File: config.mk
export PLATFORM = ihp-sg13g2
export DESIGN_NAME = mem_bridge
export DESIGN_NICKNAME = d
export VERILOG_FILES = /design/src/rtl/mem_bridge.sv
export SDC_FILE = /design/constraint.sdc
export NUM_CORES = 1
export LEC_CHECK = 0
export BUFFER_PORTS_ARGS = -buffer_cell sg13g2_buf_2
export CORE_MARGIN = 25
export CORE_UTILIZATION = 56
export DETAILED_ROUTE_END_ITERATION = 7
export GPL_ROUTABILITY_DRIVEN = 0
export PLACE_DENSITY = 0.87
export SLEW_MARGIN = 10
export SYNTH_ARGS = -nofsm -noshare
export SYNTH_HDL_FRONTEND = slang
export SYNTH_SLANG_ARGS = --single-unit
export TNS_END_PERCENT = 50
File: constraint.sdc
create_clock -name clk -period 2.7 [get_ports clk]
set_input_delay 0.135 -clock clk [delete_from_list [all_inputs] [get_ports clk]]
set_output_delay 0.135 -clock clk [all_outputs]
set_load 0.01 [all_outputs]
File: src/rtl/mem_bridge.sv
// mem_bridge: bridge between the CPU global memory port and a single-port
// synchronous 32-bit word RAM. It takes one-shot read/write requests and
// performs word, halfword and byte accesses. Sub-word stores use
// read-modify-write. Load data is extended and returned on dataIn, with a
// one-cycle ready pulse.
//
// Parameters:
//   ADDR_W  RAM word-address width
//   RD_LAT  RAM read latency (1..4), from the ram_en cycle to valid ram_rdata
// Ports:
//   clk, rst (async, active-low)
//   Gmem_R/Gmem_W, GmemAddr, dataOut, MEM_C, MEM_S  - CPU request
//   dataIn, ready, err                              - CPU response
//   ram_en, ram_we, ram_addr, ram_wdata, ram_rdata  - RAM port
// Optional feature: define MEM_BRIDGE_ALIGN_CHECK_EN to reject misaligned
// word/halfword accesses with an err pulse and no RAM access.
module mem_bridge #(
    parameter int ADDR_W = 11,
    parameter int RD_LAT = 1
) (
    input  logic              clk,
    input  logic              rst,
    input  logic              Gmem_R,
    input  logic              Gmem_W,
    input  logic [31:0]       GmemAddr,
    input  logic [31:0]       dataOut,
    input  logic [1:0]        MEM_C,
    input  logic              MEM_S,
    output logic [31:0]       dataIn,
    output logic              ready,
    output logic              err,
    output logic              ram_en,
    output logic              ram_we,
    output logic [ADDR_W-1:0] ram_addr,
    output logic [31:0]       ram_wdata,
    input  logic [31:0]       ram_rdata
);

    localparam int CNT_W = $clog2(RD_LAT + 1);
    localparam logic [CNT_W-1:0] CNT_MAX = CNT_W'(RD_LAT);

    typedef enum logic [1:0] {IDLE, RD_WAIT, WR, DONE} state_t;

    state_t            state, state_d;
    logic [CNT_W-1:0]  cnt, cnt_d;
    logic              is_wr, is_wr_d;
    logic [1:0]        size_q, size_d;   // 00 word, 01 half, 10 byte
    logic              sgn_q, sgn_d;
    logic [1:0]        lane_q, lane_d;   // byte offset of the target lane
    logic [31:0]       sdata_q, sdata_d;
    logic [ADDR_W-1:0] addr_d;
    logic [31:0]       wdata_d, din_d;
    logic              rdy_d, en_d, we_d;
    logic              req, mis;
    logic [1:0]        req_size;

    // Address bits above the RAM range are ignored.
    logic unused_addr_hi;
    assign unused_addr_hi = ^GmemAddr[31:ADDR_W+2];

    assign req      = Gmem_R | Gmem_W;
    assign req_size = (MEM_C == 2'b11) ? 2'b00 : MEM_C;

`ifdef MEM_BRIDGE_ALIGN_CHECK_EN
    assign mis = ((req_size == 2'b00) && (GmemAddr[1:0] != 2'b00)) ||
                 ((req_size == 2'b01) && GmemAddr[0]);

    always_ff @(posedge clk or negedge rst) begin
        if (!rst) err <= 1'b0;
        else      err <= (state == IDLE) && req && mis;
    end
`else
    assign mis = 1'b0;
    assign err = 1'b0;
`endif

    // Pick the target lane out of the RAM word and extend it.
    function automatic logic [31:0] extract(input logic [31:0] w, input logic [1:0] sz,
                                            input logic [1:0] ln, input logic sg);
        logic [31:0] sh;
        sh = w >> {ln, 3'b000};
        case (sz)
            2'b01:   extract = {{16{sg & sh[15]}}, sh[15:0]};
            2'b10:   extract = {{24{sg & sh[7]}}, sh[7:0]};
            default: extract = w;
        endcase
    endfunction

    // Replace only the target lane of the RAM word with the store data.
    function automatic logic [31:0] merge(input logic [31:0] w, input logic [31:0] d,
                                          input logic [1:0] sz, input logic [1:0] ln);
        logic [31:0] m;
        m = ((sz == 2'b01) ? 32'h0000_FFFF : 32'h0000_00FF) << {ln, 3'b000};
        merge = (w & ~m) | ((d << {ln, 3'b000}) & m);
    endfunction

    always_comb begin
        state_d = state;
        cnt_d   = cnt;
        is_wr_d = is_wr;
        size_d  = size_q;
        sgn_d   = sgn_q;
        lane_d  = lane_q;
        sdata_d = sdata_q;
        addr_d  = ram_addr;
        wdata_d = ram_wdata;
        din_d   = dataIn;
        rdy_d   = 1'b0;
        en_d    = 1'b0;
        we_d    = 1'b0;
        case (state)
            IDLE: if (req) begin
                is_wr_d = Gmem_W;            // write wins when both are high
                size_d  = req_size;
                sgn_d   = MEM_S;
                sdata_d = dataOut;
                // Misaligned low bits are dropped so word/half lanes stay aligned.
                case (req_size)
                    2'b01:   lane_d = {GmemAddr[1], 1'b0};
                    2'b10:   lane_d = GmemAddr[1:0];
                    default: lane_d = 2'b00;
                endcase
                if (mis) begin
                    state_d = DONE;
                    rdy_d   = 1'b1;
                end else if (Gmem_W && (req_size == 2'b00)) begin
                    state_d = WR;
                    addr_d  = GmemAddr[ADDR_W+1:2];
                    en_d    = 1'b1;
                    we_d    = 1'b1;
                    wdata_d = dataOut;
                end else begin
                    // Loads and sub-word stores both start with a RAM read.
                    state_d = RD_WAIT;
                    cnt_d   = '0;
                    addr_d  = GmemAddr[ADDR_W+1:2];
                    en_d    = 1'b1;
                end
            end
            RD_WAIT: begin
                if (cnt == CNT_MAX) begin
                    if (is_wr) begin
                        state_d = WR;
                        en_d    = 1'b1;
                        we_d    = 1'b1;
                        wdata_d = merge(ram_rdata, sdata_q, size_q, lane_q);
                    end else begin
                        state_d = DONE;
                        rdy_d   = 1'b1;
                        din_d   = extract(ram_rdata, size_q, lane_q, sgn_q);
                    end
                end else begin
                    cnt_d = cnt + 1'b1;
                end
            end
            WR: begin
                state_d = DONE;
                rdy_d   = 1'b1;
            end
            DONE:    state_d = IDLE;
            default: state_d = IDLE;
        endcase
    end

    always_ff @(posedge clk or negedge rst) begin
        if (!rst) begin
            state     <= IDLE;
            cnt       <= '0;
            is_wr     <= 1'b0;
            size_q    <= 2'b00;
            sgn_q     <= 1'b0;
            lane_q    <= 2'b00;
            sdata_q   <= '0;
            ram_addr  <= '0;
            ram_wdata <= '0;
            dataIn    <= '0;
            ready     <= 1'b0;
            ram_en    <= 1'b0;
            ram_we    <= 1'b0;
        end else begin
            state     <= state_d;
            cnt       <= cnt_d;
            is_wr     <= is_wr_d;
            size_q    <= size_d;
            sgn_q     <= sgn_d;
            lane_q    <= lane_d;
            sdata_q   <= sdata_d;
            ram_addr  <= addr_d;
            ram_wdata <= wdata_d;
            dataIn    <= din_d;
            ready     <= rdy_d;
            ram_en    <= en_d;
            ram_we    <= we_d;
        end
    end

endmodule

==> out/metrics.cfg, run 1 <==
[run_status]
run_status = complete, but fails checks
violations = fanout limit

[global_route]
grt.overflow.total = 0
grt_max_degree = 17
track_usage_pct = 10.5
antenna_found_initial = 0
grt_pass1_wl_um = 39600
grt_pass1_vias = 5408

[synth]
synth_fp_nets = 721
yosys.area.top_type = dfrbpq_1
yosys_warnings = 1
syn_area_per_cell_um2 = 16.3
syn_area_mm2 = 0.0100
synthCells = 618
synth.distinct_cells = 27
synth.area.top_cells = dfrbpq_1, mux2_1, a22oi_1, o21ai_1, nand2_1
netlist.area_leader.share_pct = 50.2
ys_seq_area_share_pct = 50.2
ys_ff_latch = 103

[sta]
rsz0062_at_grt = no
setup-tns-final_ns = 0
relSlewSlack_pct = 76.0
timing.hold.ws_ns = 0.0148
drv_fanout = 1
fin_crit_ns = 1.70
worst_pin_slew_ns = 0.601
hold_violations = 0
clock_skew_ns = 0.00633
setup_violations = 0
max_freq_mhz = 587
period_share_pct = 63.1
slew_violations = 0

[die]
taps = 0
fp-row-count = 35
die_y_um = 184
die_x_um = 184
initial_core_util_pct = 56.9
core_mm2 = 0.0177
dieArea_mm2 = 0.0338
io_pins = 182

[power_and_ir_drop]
switchingPower_w = 0.00222
intPower_w = 0.00465
p_leak_nw = 423
seq_power_share_pct = 48.9
peakVddDrop_v = 0.00822
pwr-share-comb_pct = 38.7
swShare_pct = 32.3
p_clk_share_pct = 12.4
total_power_w = 0.00686
power_density_mw_per_mm2 = 552

[worst_hold_path]
worstHoldPathType = input port to flip-flop
hold_start = dataOut[28]
hold_path_end = ram_wdata[28]
holdPathStages = 3

[setup_path]
ff2ff_path_depth = 7
regToRegSetupSlack_ns = 1.0
reg2reg_from = state[0]
cp-start-kind = flip-flop
path_max_fanout = 7
required_ns = 2.91
end_kind = flip-flop
worstPathArrival_ns = 1.92
path_class = flip-flop to flip-flop
r2r-end = dataIn[25]

[run]
max_cap_violations = 0

[cells_and_area]
final_core_util_pct = 70.5
fin_area_mm2 = 0.0124
fin_nets = 952
drive_above_1_share_pct = 21.7
syn2layout_area_growth_pct = 23.8
antenna_cells = 0

[clock_network]
cts_inserted_buffers = 17
htreeDepth = 4
cts_tree = built
root_buffer = buf_4
clkSinkCount = 103
clk_latency_ns = 0.34
clk_pin_slew_ns = 0.04
clock_path_buffers = 2

[placed_design]
io_buffers = 161
place_area_mm2 = 0.0114
hpwl_um = 21200

[detailed_routing]
drtIter0Drc = 447
ant_nets = 0
drcViolationCount = 0
wl_per_cell_um = 31.5
viasPerCell = 6.44
drt_wl_total_um = 26900
drtPass1Iterations = 5
num_vias = 5513

-- routing by layer --
layer   track usage, %  vias up  routed length (um)
Metal5               0        -                  13
Metal3            14.9      311               10900
Metal4           0.933        2                2260
Metal2            27.9     2532               13700
Metal1               -     2668                   -
-- cells in the mapped netlist, drive strengths merged --
cell type	instances
buf	53
nand2	77
and2	4
a21oi	56
nor2	19
nand3b	5
o21ai	64
nand3	7
nand2b	39
a21o	5
xnor2	2
mux2	40
nor3	3
or2	1
nor2b	15
inv	53
a22oi	62
dfrbpq	103
tielo	1
a221oi	9
-- timing repair --
| item | CTS | global route |
|---|---|---|
| endpoints found under the hold margin | 37 | 1 |
| setup buffers | 0 | 0 |
| hold buffers | 33 | 1 |
| gates resized for setup | 0 | 0 |
-- power groups by stage --
stage / logic (W) / clock network, W / registers [W]
6_report: 0.00265 / 0.000853 / 0.00336
5_1_grt: 0.00290 / 0.000915 / 0.00341
4_1_cts: 0.00261 / 0.000855 / 0.00335
3_5_place_dp: 0.00256 / 0 / 0.00336
3_3_place_gp: 0.00246 / 0 / 0.00334
2_1_floorplan: 0.00163 / 0 / 0.00339
-- worst max-delay path by stage --
stage	from	endpoint	cells past startpoint
floorplan	state[0]	dataIn[20]	8
global placement	state[0]	dataIn[26]	7
detailed placement	state[0]	dataIn[25]	7
CTS	state[0]	dataIn[25]	7
global route	state[1]	ram_wdata[24]	8
finish	state[0]	dataIn[25]	7
-- cell usage in the layout, fill, tap and decap left out --
master and instances:
a21o_1 5, a21oi_1 56, a221oi_1 9, a22oi_1 62, and2_1 4, buf_1 70, buf_2 161, buf_4 1
buf_8 16, dfrbpq_1 103, dlygate4sd3_1 34, inv_1 61, inv_2 1, mux2_1 40, nand2_1 77, nand2b_1 39
nand3_1 7, nand3b_1 5, nor2_1 15, nor2_2 4, nor2b_1 14, nor2b_2 1, nor3_1 1, nor3_2 2
o21ai_1 64, or2_1 1, tielo 1, xnor2_1 2
-- cells by family after synthesis --
family / after synthesis / synth area share (%)
xor+xnor: 2 / 0.289
flops: 103 / 50.2
other cells: 1 / 0.0723
buf+inv: 106 / 8.56
simple gates: 170 / 14.1
mux: 40 / 7.23
compound gates: 196 / 19.5
-- critical path, cell delays in order (launching register included) --
cell and delay, ns:
dfrbpq_1 0.24, nor2b_2 0.26, nand3b_1 0.30, buf_1 0.21, buf_1 0.16, buf_1 0.16
a22oi_1 0.14, nand2b_1 0.09
-- through the flow --
| step | cells | setup WS [ns] |
|---|---|---|
| finish | 856 | 0.997 |
| global route | 856 | 0.877 |
| CTS | 855 | 1.02 |
| detailed placement | 796 | 1.04 |
| global placement | 796 | 1.15 |
| floorplan | 618 | 1.61 |
-- registers in the layout (all words and copies together) (netlist names) --
register,count
dataIn,32
ram_wdata,32
sdata_q,16
ram_addr,11
lane_q,2
size_q,2
state,2
cnt,1
is_wr,1
ram_en,1
ram_we,1
ready,1
sgn_q,1
-- final cells by class --
cell class / count / area (um2)
fill: 778 / 5210
sequential: 103 / 5050
multi-input combinational: 408 / 4130
timing repair buffer: 265 / 2520
clock buffer: 17 / 392
inverter: 53 / 290
clock inverter: 9 / 49.0
tie: 1 / 7.26
Power figures use the tool's default switching activity.
==> inputs of run 2 (changes only) <==
--- a/config.mk
+++ b/config.mk
@@ -5,12 +5,13 @@
 export SDC_FILE = /design/constraint.sdc
 export NUM_CORES = 1
 export LEC_CHECK = 0
+export ABC_AREA = 1
 export BUFFER_PORTS_ARGS = -buffer_cell sg13g2_buf_2
 export CORE_MARGIN = 25
-export CORE_UTILIZATION = 56
+export CORE_UTILIZATION = 54
 export DETAILED_ROUTE_END_ITERATION = 7
 export GPL_ROUTABILITY_DRIVEN = 0
-export PLACE_DENSITY = 0.87
+export PLACE_DENSITY = 0.83
 export SLEW_MARGIN = 10
 export SYNTH_ARGS = -nofsm -noshare
 export SYNTH_HDL_FRONTEND = slang
==> constraint.sdc (replaced) <==
create_clock -name clk -period 1.7 [get_ports clk]
set_input_delay 0.085 -clock clk [delete_from_list [all_inputs] [get_ports clk]]
set_output_delay 0.085 -clock clk [all_outputs]
set_load 0.01 [all_outputs]
==> out/metrics.cfg, run 2 <==
[cells_and_area]
fin_nets = 1132  ; +19%
final_cell_mix = buf_2, nor2_1, nand2_1
antenna_cells = 0  ; unchanged
final_core_util_pct = 70.7  ; +0.21 points
syn2layout_area_growth_pct = 26.7
drive_above_1_share_pct = 21.4  ; -0.33 points
layout_commonest_cell = buf_2
fin_area_mm2 = 0.0142  ; +14%
reg.largest.list = dataIn x32, ram_wdata x32, sdata_q x24

[run_status]
run_status = complete, but fails checks
violations = fanout limit

[detailed_routing]
drtPass1Iterations = 5  ; unchanged
wl_per_cell_um = 28.1  ; -11%
num_vias = 6116  ; +11%
drtIter0Drc = 552  ; +23%
drt_wl_total_um = 28900  ; +7.4%
drcViolationCount = 0  ; unchanged
ant_nets = 0  ; unchanged
viasPerCell = 5.95  ; -7.6%

[synth]
synthSimpleGateAreaFrac_pct = 24.9  ; +11 points
synthMuxAreaShare_pct = 4.70  ; -2.5 points
netlist.area_leader.share_pct = 48.6  ; -1.7 points
synth_comb_area_leader = simple AND/OR/NAND/NOR gates
synth.distinct_cells = 28  ; +3.7%
yosys_warnings = 1  ; unchanged
synth_fp_nets = 868  ; +20%
synthCells = 765  ; +24%
synth.area.top_cells = dfrbpq_1, nor2_1, nand2_1, o21ai_1, a21oi_1
syn_area_per_cell_um2 = 14.6  ; -10%
synthTopCellsByCount = nor2_1, nand2_1, dfrbpq_1
synth-xor-area-share_pct = 0.130  ; -0.16 points
syn_area_mm2 = 0.0112  ; +11%
synth_compound_area_share_pct = 13.5  ; -5.9 points
yosysMostFrequentCell = nor2_1
ys_ff_latch = 111  ; +7.8%
yosys.area.top_type = dfrbpq_1
ys.flop_type = dfrbpq_1
ys_seq_area_share_pct = 48.6  ; -1.7 points

[global_route]
track_usage_pct = 10.4  ; -0.13 points
grt_pass1_vias = 6092  ; +13%
grt_max_degree = 17  ; unchanged
grt_pass1_wl_um = 43100  ; +8.8%
grt.overflow.total = 0  ; unchanged
antenna_found_initial = 0  ; unchanged

[die]
die_x_um = 194  ; +5.5%
io_pins = 182  ; unchanged
dieArea_mm2 = 0.0376  ; +11%
initial_core_util_pct = 55.8  ; -1.1 points
fp-row-count = 37  ; +5.7%
die_y_um = 194  ; +5.5%
taps = 0  ; unchanged
core_mm2 = 0.0201  ; +14%

[sta]
fin_crit_ns = 1.41  ; -0.293 ns
hold_violations = 0  ; unchanged
relSlewSlack_pct = 89.1  ; +13 points
setup_violations = 0  ; unchanged
worst_pin_slew_ns = 0.273  ; -0.328 ns
fin_ws_ns = 0.290  ; -0.707 ns
setup-tns-final_ns = 0  ; unchanged
slew_violations = 0  ; unchanged
max_freq_mhz = 709  ; +21%
clock_skew_ns = 0.00560  ; -0.000729 ns
period_share_pct = 82.9  ; +20 points
rsz0062_at_grt = no
drv_fanout = 1  ; unchanged

[setup_path]
path_buf_inv = 4  ; +1
slowest_delay_ns = 0.18  ; -0.12 ns
worstPathCellList = inv_1, nand2_1, buf_1, nor2_1, nor2_2, buf_1, inv_2, nand3_1, nand2_1, a21oi_1
cp_slowest_cell = buf_1
startpoint = size_q[1]
path_class = flip-flop to flip-flop
worstPathArrival_ns = 1.58  ; -0.34 ns
path_max_fanout = 8  ; +1
required_ns = 1.87  ; -1.04 ns
reg2reg_from = size_q[1]
end_kind = flip-flop
cp-start-kind = flip-flop
path_delay_family = simple AND/OR/NAND/NOR gates

[power_and_ir_drop]
power_density_mw_per_mm2 = 887  ; +61%
total_power_w = 0.0126  ; +83%
peakVddDrop_v = 0.00980  ; +19%
p_leak_nw = 469  ; +11%

[clock_network]
root_buffer = buf_8
cts_inserted_buffers = 17  ; unchanged
clock_path_buffers = 2  ; unchanged
clk_latency_ns = 0.30  ; -0.04 ns
clkSinkCount = 111  ; +7.8%
clk_pin_slew_ns = 0.03  ; about the same
cts_setup_buffers = 0  ; unchanged
htreeDepth = 4  ; unchanged
cts_tree = built

[placed_design]
place_ws_ns = 0.320  ; -0.718 ns
io_buffers = 161  ; unchanged
place_area_mm2 = 0.0128  ; +12%
hpwl_um = 22400  ; +5.8%

[run]
max_cap_violations = 0  ; unchanged

[worst_hold_path]
worstHoldPathType = input port to flip-flop
hold_start = dataOut[7]

run 2: cell count changes in the layout (fill, tap and decap cells not counted), sizes merged, moves of 14 or more:
cell / before / now
o21ai: 64 / 92
nand2b: 39 / 10
nand2: 77 / 137
nor2: 19 / 143
nor2b: 15 / 31
nand3: 7 / 25
a22oi: 62 / 7
buf: 248 / 262
run 2: kinds of logic after synthesis:
kind of cell,after synthesis
simple gates,351
compound gates,163
other cells,1
buf+inv,109
xor+xnor,1
mux,29
flops,111
run 2: layout make-up:
| type | count | area [um2] |
|---|---|---|
| clock buffer | 17 | 749 |
| sequential | 111 | 5440 |
| clock inverter | 1 | 5.44 |
| fill | 956 | 5890 |
| multi-input combinational | 544 | 4850 |
| tie | 1 | 7.26 |
| timing repair buffer | 285 | 2730 |
| inverter | 69 | 410 |
run 2: power by group:
part,total (W),switching [W],internal [W]
Clock,0.00215,0.000743,0.00141
Combinational,0.00463,0.00274,0.00190
Sequential,0.00579,0.000463,0.00533
run 2: worst reg2reg max path, stage delays in order (launching register included):
cell	delay, ns
dfrbpq_1	0.17
inv_1	0.06
nand2_1	0.14
buf_1	0.18
nor2_1	0.17
nor2_2	0.07
buf_1	0.14
inv_2	0.11
nand3_1	0.10
nand2_1	0.06
a21oi_1	0.08
run 2: layer usage:
layer	wire length, um	vias up	GRT usage [%]
Metal5	0	-	0
Metal4	1410	0	0.0840
Metal3	12700	232	16.0
Metal2	14800	2808	26.6
Metal1	-	3076	-
run 2: path summary, 6_finish.rpt:
path	cells after the start	slack, ns	end
worst max-delay path	10	0.29	ram_wdata[23]
worst min-delay path	3	0.02	sdata_q[7]
worst max register to register	10	0.29	ram_wdata[23]
worst min register to register	2	0.30	sdata_q[4]
max in group asynchronous	4	1.01	sdata_q[3]
min in group asynchronous	1	0.06	sdata_q[19]
run 2: through the flow:
step / hold WS (ns) / std cells
after floorplan: 0.182 / 765
after global placement: 0.268 / 970
after detailed placement: 0.269 / 970
after CTS: 0.000533 / 1028
after global routing: 0.0218 / 1028
final: 0.0249 / 1028
run 2: what timing repair did:
action	4_1_cts	5_1_grt
setup endpoints to repair	0	0
hold buffers	40	0
endpoints found under the hold margin	43	0
resized for setup	0	0
==> inputs of run 3 (changes only) <==
--- a/config.mk
+++ b/config.mk
@@ -8,10 +8,10 @@
 export ABC_AREA = 1
 export BUFFER_PORTS_ARGS = -buffer_cell sg13g2_buf_2
 export CORE_MARGIN = 25
-export CORE_UTILIZATION = 54
+export CORE_UTILIZATION = 49
 export DETAILED_ROUTE_END_ITERATION = 7
 export GPL_ROUTABILITY_DRIVEN = 0
-export PLACE_DENSITY = 0.83
+export PLACE_DENSITY = 0.79
 export SLEW_MARGIN = 10
 export SYNTH_ARGS = -nofsm -noshare
 export SYNTH_HDL_FRONTEND = slang
==> constraint.sdc (replaced) <==
create_clock -name clk -period 1.2 [get_ports clk]
set_input_delay 0.06 -clock clk [delete_from_list [all_inputs] [get_ports clk]]
set_output_delay 0.06 -clock clk [all_outputs]
set_load 0.01 [all_outputs]
==> out/metrics.cfg, run 3 (synthesis results as in run 2) <==
[power_and_ir_drop]
intPower_w = 0.0127  ; +47%
pwr-share-comb_pct = 38.7  ; +1.9 points
p_leak_nw = 575  ; +23%
swShare_pct = 30.5  ; -0.80 points
total_power_w = 0.0183  ; +45%
power_density_mw_per_mm2 = 1240  ; +40%
peakVddDrop_v = 0.0168  ; +71%
switchingPower_w = 0.00559  ; +42%
p_clk_share_pct = 16.5  ; -0.6 points
seq_power_share_pct = 44.9  ; -1.1 points

[sta]
drv_fanout = 1  ; unchanged
fin_crit_ns = 1.16
rsz0062_at_grt = yes
clock_skew_ns = 0.0208  ; +0.0152 ns
worst_pin_slew_ns = 0.239  ; -0.0339 ns
setup-tns-final_ns = 0  ; unchanged
relSlewSlack_pct = 90.4  ; +1.4 points
slew_violations = 0  ; unchanged
timing.hold.ws_ns = 0.0274  ; +0.00250 ns
hold_violations = 0  ; unchanged
period_share_pct = 97.0
fin_ws_ns = 0.0357  ; -0.254 ns
setup_violations = 0  ; unchanged
max_freq_mhz = 859

[run]
max_cap_violations = 0  ; unchanged

[die]
initial_core_util_pct = 50.5  ; -5.2 points
dieArea_mm2 = 0.0405  ; +7.5%
die_y_um = 201  ; +3.7%
die_x_um = 201  ; +3.7%
io_pins = 182  ; unchanged
fp-row-count = 39  ; +5.4%
core_mm2 = 0.0221  ; +10%
taps = 0  ; unchanged

[setup_path]
regToRegSetupSlack_ns = 0.08  ; -0.21 ns
worstPathArrival_ns = 1.35  ; -0.23 ns
ff2ff_path_depth = 7  ; -3
end_kind = flip-flop
reg2reg_from = state[1]
required_ns = 1.38  ; -0.49 ns
path_class = input port to flip-flop
cp-start-kind = input port
path_max_fanout = 8  ; unchanged
r2r-end = ram_wdata[7]

[cells_and_area]
drive_above_1_share_pct = 27.3  ; +5.9 points
antenna_cells = 0  ; unchanged
final_cell_mix = buf_2, nor2_1, nand2_1
final-instance-count-excl-fill = 1059  ; +3.0%
reg.largest.list = dataIn x32, ram_wdata x32, sdata_q x24
fin_nets = 1163  ; +2.7%
layout_commonest_cell = buf_2
n_fill_cell = 1087  ; +14%
syn2layout_area_growth_pct = 32.1

[clock_network]
clock_path_buffers = 2  ; unchanged
clkSinkCount = 111  ; unchanged
root_buffer = buf_8
htreeDepth = 4  ; unchanged
clk_latency_ns = 0.31  ; about the same
cts_inserted_buffers = 17  ; unchanged
cts_tree = built
clk_pin_slew_ns = 0.03  ; about the same

[placed_design]
hpwl_um = 23100  ; +2.9%
place_ws_ns = -0.0219  ; -0.342 ns
io_buffers = 161  ; unchanged
dp_cells = 984  ; +1.4%

[global_route]
grt_max_degree = 17  ; unchanged
grt.overflow.total = 0  ; unchanged
grt_pass1_wl_um = 42600  ; -1.1%
grt_pass1_vias = 6188  ; +1.6%
track_usage_pct = 9.52  ; -0.87 points
antenna_found_initial = 0  ; unchanged

[worst_hold_path]
worstHoldPathType = input port to asynchronous set/reset pin

[detailed_routing]
num_vias = 6036  ; -1.3%
viasPerCell = 5.70  ; -4.2%
ant_nets = 0  ; unchanged
drcViolationCount = 0  ; unchanged
drtIter0Drc = 381  ; -31%
drt_wl_total_um = 28700  ; -0.70%
wl_per_cell_um = 27.1  ; -3.6%
drtPass1Iterations = 4  ; -1

[run_status]
violations = fanout limit
run_status = complete, but fails checks

run 3: cell type report:
class	count	area [um2]	share of cell area (%)
inverters	69	417	2.82
flip-flops and latches	111	5450	36.8
repair buffers	316	3260	22.0
multi-input cells	544	4910	33.2
clock inverters	1	5.44	0.0368
clock buffers	17	749	5.07
tie cells	1	7.26	0.0491
run 3: power by group through the flow:
stage               combinational (W)  clock [W]  sequential [W]
detailed placement            0.00663          0         0.00821
global route                  0.00784    0.00321         0.00836
finish                        0.00708    0.00301         0.00821
CTS                           0.00680    0.00306         0.00819
floorplan                     0.00401          0         0.00833
global placement              0.00650          0         0.00817
run 3: how the worst max path moves through the flow:
stage / from / endpoint / slack, ns / cells after the start
6_report: MEM_C[0] / ram_wdata[7] / 0.04 / 9
5_1_grt: size_q[1] / ram_wdata[8] / -0.02 / 9
4_1_cts: lane_q[0] / ram_wdata[31] / 0.004 / 7
3_5_place_dp: state[1] / ram_wdata[8] / -0.02 / 9
3_3_place_gp: state[1] / ram_wdata[8] / 0.01 / 9
2_1_floorplan: state[1] / ram_wdata[27] / 0.16 / 10
run 3: worst max-delay path, cell delays in order:
cell	delay [ns]
dlygate4sd3_1	0.38
buf_2	0.10
xnor2_1	0.11
nand2_1	0.08
nand2_2	0.08
nand2_2	0.06
buf_8	0.08
buf_1	0.20
mux2_1	0.20
run 3: metrics by stage:
| stage | instance area (um2) | utilization (%) |
|---|---|---|
| after floorplan | 11200 | - |
| after global placement | 13000 | 58.8 |
| after detailed placement | 13000 | 58.8 |
| after CTS | 14500 | 65.5 |
| after global routing | 14800 | 66.8 |
| final | 14800 | 66.8 |
run 3: what timing repair did:
action	CTS	global route
pin swaps	2	7
setup endpoints to repair	29	73
hold buffers	43	4
endpoints found under the hold margin	51	4
gates resized for setup	3	48
setup buffers	1	9
run 3: routing by layer:
layer / track usage (%) / routed length, um / vias up / part of all wire, %
Metal4: 0.532 / 1400 / 3 / 4.9
Metal3: 14.9 / 12500 / 205 / 44
Metal1: - / - / 3135 / -
Metal5: 0 / 28 / - / 0.098
Metal2: 23.6 / 14700 / 2693 / 51
